--- config.mk ---
export PLATFORM = asap7
export DESIGN_NAME = serial_cell_evaluator
export DESIGN_NICKNAME = d
export VERILOG_FILES = /design/src/rtl/conway_pkg.sv /design/src/rtl/conway_rule.sv /design/src/rtl/serial_cell_evaluator.sv
export SDC_FILE = /design/constraint.sdc
export NUM_CORES = 1
export LEC_CHECK = 0
export BUFFER_PORTS_ARGS = -buffer_cell BUFx2_ASAP7_75t_R
export CAP_MARGIN = 20
export CORE_MARGIN = 2.5
export CORE_UTILIZATION = 25
export CORNER = TC
export CTS_CLUSTER_SIZE = 30
export DETAILED_ROUTE_END_ITERATION = 8
export PLACE_DENSITY = 0.44
export SYNTH_ARGS = -nofsm -noshare
export SYNTH_HDL_FRONTEND = slang
export SYNTH_SLANG_ARGS = --single-unit
--- constraint.sdc ---
# times in ps, capacitances in fF
create_clock -name clk -period 611 [get_ports clk]
set_input_delay 61.1 -clock clk [delete_from_list [all_inputs] [get_ports clk]]
set_output_delay 61.1 -clock clk [all_outputs]
set_load 5 [all_outputs]
--- src/rtl/conway_pkg.sv ---
// Shared types and sizes for the serial cell evaluator: FSM states,
// neighbour count and count width.
package conway_pkg;

    localparam int NUM_NEIGHBORS = 8;
    localparam int COUNT_W       = 4;
    localparam int BEAT_W        = 3;

    typedef enum logic [1:0] {
        IDLE   = 2'd0,
        ACCUM  = 2'd1,
        RESULT = 2'd2
    } state_t;

endpackage

--- src/rtl/conway_rule.sv ---
// Combinational life/death rule: survival window for live cells,
// exact birth count for dead cells.
module conway_rule
    import conway_pkg::*;
#(
    parameter int BIRTH_COUNT = 3,
    parameter int SURVIVE_MIN = 2,
    parameter int SURVIVE_MAX = 3
) (
    input  logic               alive,
    input  logic [COUNT_W-1:0] count,
    output logic               next_alive
);

    localparam logic [COUNT_W-1:0] BIRTH_C = COUNT_W'(BIRTH_COUNT);
    localparam logic [COUNT_W-1:0] SMIN_C  = COUNT_W'(SURVIVE_MIN);
    localparam logic [COUNT_W-1:0] SMAX_C  = COUNT_W'(SURVIVE_MAX);

    always_comb begin
        if (alive) begin
            next_alive = (count >= SMIN_C) && (count <= SMAX_C);
        end else begin
            next_alive = (count == BIRTH_C);
        end
    end

endmodule

--- src/rtl/serial_cell_evaluator.sv ---
// Accepts one cell state plus eight serial neighbour bits and hands back
// the next-generation state over a valid/ready handshake.
module serial_cell_evaluator
    import conway_pkg::*;
#(
    parameter int BIRTH_COUNT = 3,
    parameter int SURVIVE_MIN = 2,
    parameter int SURVIVE_MAX = 3
) (
    input  logic               clk,
    input  logic               rst_n,
    input  logic               start,
    input  logic               cell_alive,
    input  logic               nbr_valid,
    input  logic               nbr_bit,
    output logic               nbr_ready,
    output logic               next_valid,
    output logic               next_alive,
    input  logic               next_ready,
    output logic               busy,
    output logic [COUNT_W-1:0] neighbor_count
);

    state_t              state_reg, state_next;
    logic [BEAT_W-1:0]   beat_reg;
    logic [COUNT_W-1:0]  count_reg;
    logic                cell_reg;
    logic                next_alive_reg;

    logic                accept;
    logic                last_beat;
    logic [COUNT_W-1:0]  count_sum;
    logic                rule_alive;

    assign accept    = (state_reg == ACCUM) && nbr_valid;
    assign last_beat = accept && (beat_reg == BEAT_W'(NUM_NEIGHBORS - 1));
    assign count_sum = count_reg + {{(COUNT_W-1){1'b0}}, nbr_bit};

    // The rule sees the count including the beat being accepted, so the
    // result is registered on the same edge as the final beat.
    conway_rule #(
        .BIRTH_COUNT (BIRTH_COUNT),
        .SURVIVE_MIN (SURVIVE_MIN),
        .SURVIVE_MAX (SURVIVE_MAX)
    ) u_rule (
        .alive      (cell_reg),
        .count      (count_sum),
        .next_alive (rule_alive)
    );

    always_ff @(posedge clk or negedge rst_n) begin
        if (!rst_n) begin
            state_reg <= IDLE;
        end else begin
            state_reg <= state_next;
        end
    end

    always_comb begin
        state_next = state_reg;
        case (state_reg)
            IDLE:    if (start)      state_next = ACCUM;
            ACCUM:   if (last_beat)  state_next = RESULT;
            RESULT:  if (next_ready) state_next = IDLE;
            default:                 state_next = IDLE;
        endcase
    end

    always_comb begin
        nbr_ready  = (state_reg == ACCUM);
        next_valid = (state_reg == RESULT);
        busy       = (state_reg != IDLE);
    end

    // Datapath: count and result persist through IDLE until the next start.
    always_ff @(posedge clk or negedge rst_n) begin
        if (!rst_n) begin
            beat_reg       <= '0;
            count_reg      <= '0;
            cell_reg       <= 1'b0;
            next_alive_reg <= 1'b0;
        end else begin
            if (state_reg == IDLE && start) begin
                cell_reg  <= cell_alive;
                count_reg <= '0;
                beat_reg  <= '0;
            end
            if (accept) begin
                count_reg <= count_sum;
                beat_reg  <= beat_reg + BEAT_W'(1);
            end
            if (last_beat) begin
                next_alive_reg <= rule_alive;
            end
        end
    end

    assign next_alive     = next_alive_reg;
    assign neighbor_count = count_reg;

endmodule

==> results.toml <==
[outcome]
status = "finished clean"

[cells_and_area]
utilization_pct = 33.7
synthToLayoutAreaGrowth_pct = 27.7
drive_gt1_share_pct = 36.6
mostFrequentLayoutCells = "BUFx2 (18), DFFASRHQNx1 (11), TIEHIx1 (11)"
layout_commonest_cell = "BUFx2"
largest_reg_flops = 4
fillers = 194
n_antenna_cell = 0
final_nets = 101

[detailed_routing]
wl_um = 211
dr_total_vias = 690
dr_wl_m4_um = 18
drt_iter0_markers = 15
dr.pass1.iters = 2
drc_errors = 0
viasPerCell = 5.04
wl_per_cell_um = 1.54
drt-m2-wl_um = 86
ant_nets = 0
wl_m3_um = 97

[synth]
yosysUniqueCellTypes = 25
synth-xor-area-share_pct = 1.67
yosys.area_share.adder_pct = 0
syn_area_um2 = 9.58
yosys_warnings = 1
synth_comb_area_leader = "compound AO/OA/AOI/OAI gates"
ys_ff_latch = 11
synthSimpleGateAreaFrac_pct = 18.1
synth_cells = 68
syn_avg_cell_area_um2 = 0.141
synth-compound-area-share_pct = 26.2
synth_seq_area_share_pct = 43.5

[run]
maxCapViolations = 0

[setup_path]
arrival_ps = 204
path_depth = 3
crit_end = "nbr_ready"
crit_family = "flip-flops"
cp_slowest_stage_delay_ps = 88
startpoint = "state_reg[0]"
cp_cell_sequence = "INVx2 -> AND2x2 -> BUFx2"
path_class = "flop to primary output"
cp_slowest_cell = "DFFASRHQNx1"
crit_buf_inv = 2
cp_max_fo = 7
startpoint_type = "flop"
rr_worst_depth = 4
r2r-start = "state_reg[1]"
endpoint_kind = "primary output"
ff2ff_setup_slack_ps = 364
worstPathRequired_ps = 550
r2r-end = "next_alive"

[die]
core_um2 = 36.2
ios = 15
die_y_um = 11.2
fp.dieW_um = 11.2
rows = 22
die_area_um2 = 125
initial_core_util_pct = 26.4

[timing]
rsz0062_at_grt = "false"
skew_ps = 2.19
setup_viol = 0
slew_headroom_pct = 73.3
worstMarginPinSlew_ps = 85.4
fmax_mhz = 3770
hold_viol = 0
slew_viol_final = 0
min_period_ps = 265
tns_ps = 0
period_share_pct = 43.4

[pwr]
pwr-share-comb_pct = 51.9
power.leakage_nw = 7.46
p_per_area_mw_per_mm2 = 9450
intPower_mw = 0.0656
power_mw = 0.116
switchingPower_mw = 0.0500
ir_drop_mv = 1.50
switching_share_pct = 43.3
p_seq_share_pct = 36.2
p_clk_share_pct = 11.8

[clocking]
cts_root_buf = "BUFx2"
cts_setup_buffers = 0
cts_tree = "done"
h-tree-depth = 1
clockBufferDepth = 2
cts_sinks = 11
clk_pin_slew_ps = 21
hold_buffers = 0
clock_latency_ps = 40
cts-resized-gates = 0
cts_made_buffers = 3

[grt]
grt_pass1_wl_um = 329
grt_max_degree = 12
grt-ovfl-total = 0
grt.total_usage_pct = 2.16
grt_pass1_vias = 661

[placement]
portBuffers = 14
gp_congestion = 0.469
hpwl_um = 173

[min_path]
hold_path.class = "primary input to asynchronous set/reset pin"
[per-layer routing]
| layer | track usage, % | part of all wire (%) | vias up |
|---|---|---|---|
| M7 | 0 | 0 | - |
| M6 | 0 | 0 | 0 |
| M5 | 0.693 | 4.3 | 0 |
| M4 | 1.68 | 8.5 | 9 |
| M3 | 4.05 | 46 | 24 |
| M2 | 4.18 | 41 | 385 |
| M1 | - | - | 272 |
[layout make-up]
class	count	area, um^2	area share (%)
flip-flops and latches	11	4.17	34.1
clock buffers	4	0.292	2.38
inverters	12	0.583	4.77
repair buffers	14	1.02	8.34
well taps	44	1.28	10.5
tie cells	11	0.481	3.93
multi-input cells	41	4.40	36.0
[cells in the mapped netlist (all sizes together)]
master / n / area (um^2)
OAI21: 3 / 0.350
NAND2: 2 / 0.175
NAND3: 1 / 0.160
AND2: 3 / 0.262
INV: 12 / 0.583
OR3: 2 / 0.175
OA21: 4 / 0.408
BUF: 3 / 0.379
AND3: 4 / 0.350
XNOR2: 1 / 0.160
AO32: 1 / 0.117
TIEHI: 1 / 0.0437
DFFASRHQN: 11 / 4.17
OA211: 2 / 0.233
OA31: 1 / 0.219
OR4: 2 / 0.204
AO22: 1 / 0.146
AO31: 1 / 0.233
AO21: 9 / 0.802
AND5: 2 / 0.233
NOR2: 2 / 0.175
[through the flow]
step           instances  instance area (um^2)  setup WS [ps]  hold WS (ps)
6_report             137                  12.2            346          17.3
5_1_grt              137                  12.2            336          17.0
4_1_cts              137                  12.2            344          17.4
3_5_place_dp         133                  11.9            367          66.4
3_3_place_gp         133                  11.9            368          66.5
2_1_floorplan         78                  10.0            392          39.9
[power groups by stage]
stage / sequential [mW] / combinational (mW) / clock, mW
2_1_floorplan: 0.0392 / 0.0537 / 0
3_3_place_gp: 0.0424 / 0.0605 / 0
3_5_place_dp: 0.0425 / 0.0605 / 0
4_1_cts: 0.0418 / 0.0607 / 0.0143
5_1_grt: 0.0427 / 0.0631 / 0.0150
6_report: 0.0419 / 0.0600 / 0.0137
[cell families after synthesis]
family	after synthesis
other	1
and+or+nand+nor	18
DFF	11
buffers and inverters	15
AOI/OAI and AO/OA	22
xor gates and xnor gates	1
[worst min-delay path by stage]
stage | from | endpoint | slack, ps | cells past startpoint
6_report | rst_n | neighbor_count[1] | 17 | 1
5_1_grt | rst_n | neighbor_count[0] | 17 | 1
4_1_cts | rst_n | beat_reg[0] | 17 | 1
3_5_place_dp | rst_n | neighbor_count[0] | 66 | 1
3_3_place_gp | rst_n | neighbor_count[0] | 66 | 1
2_1_floorplan | rst_n | beat_reg[0] | 40 | 0
[worst register-to-register path: cells and delay by family (launching register included)]
family | cells | stage delay [ps]
buf+inv | 1 | 16
compound gates | 1 | 28
simple gates | 2 | 105
flops | 1 | 93
Power figures use the tool's default switching activity.
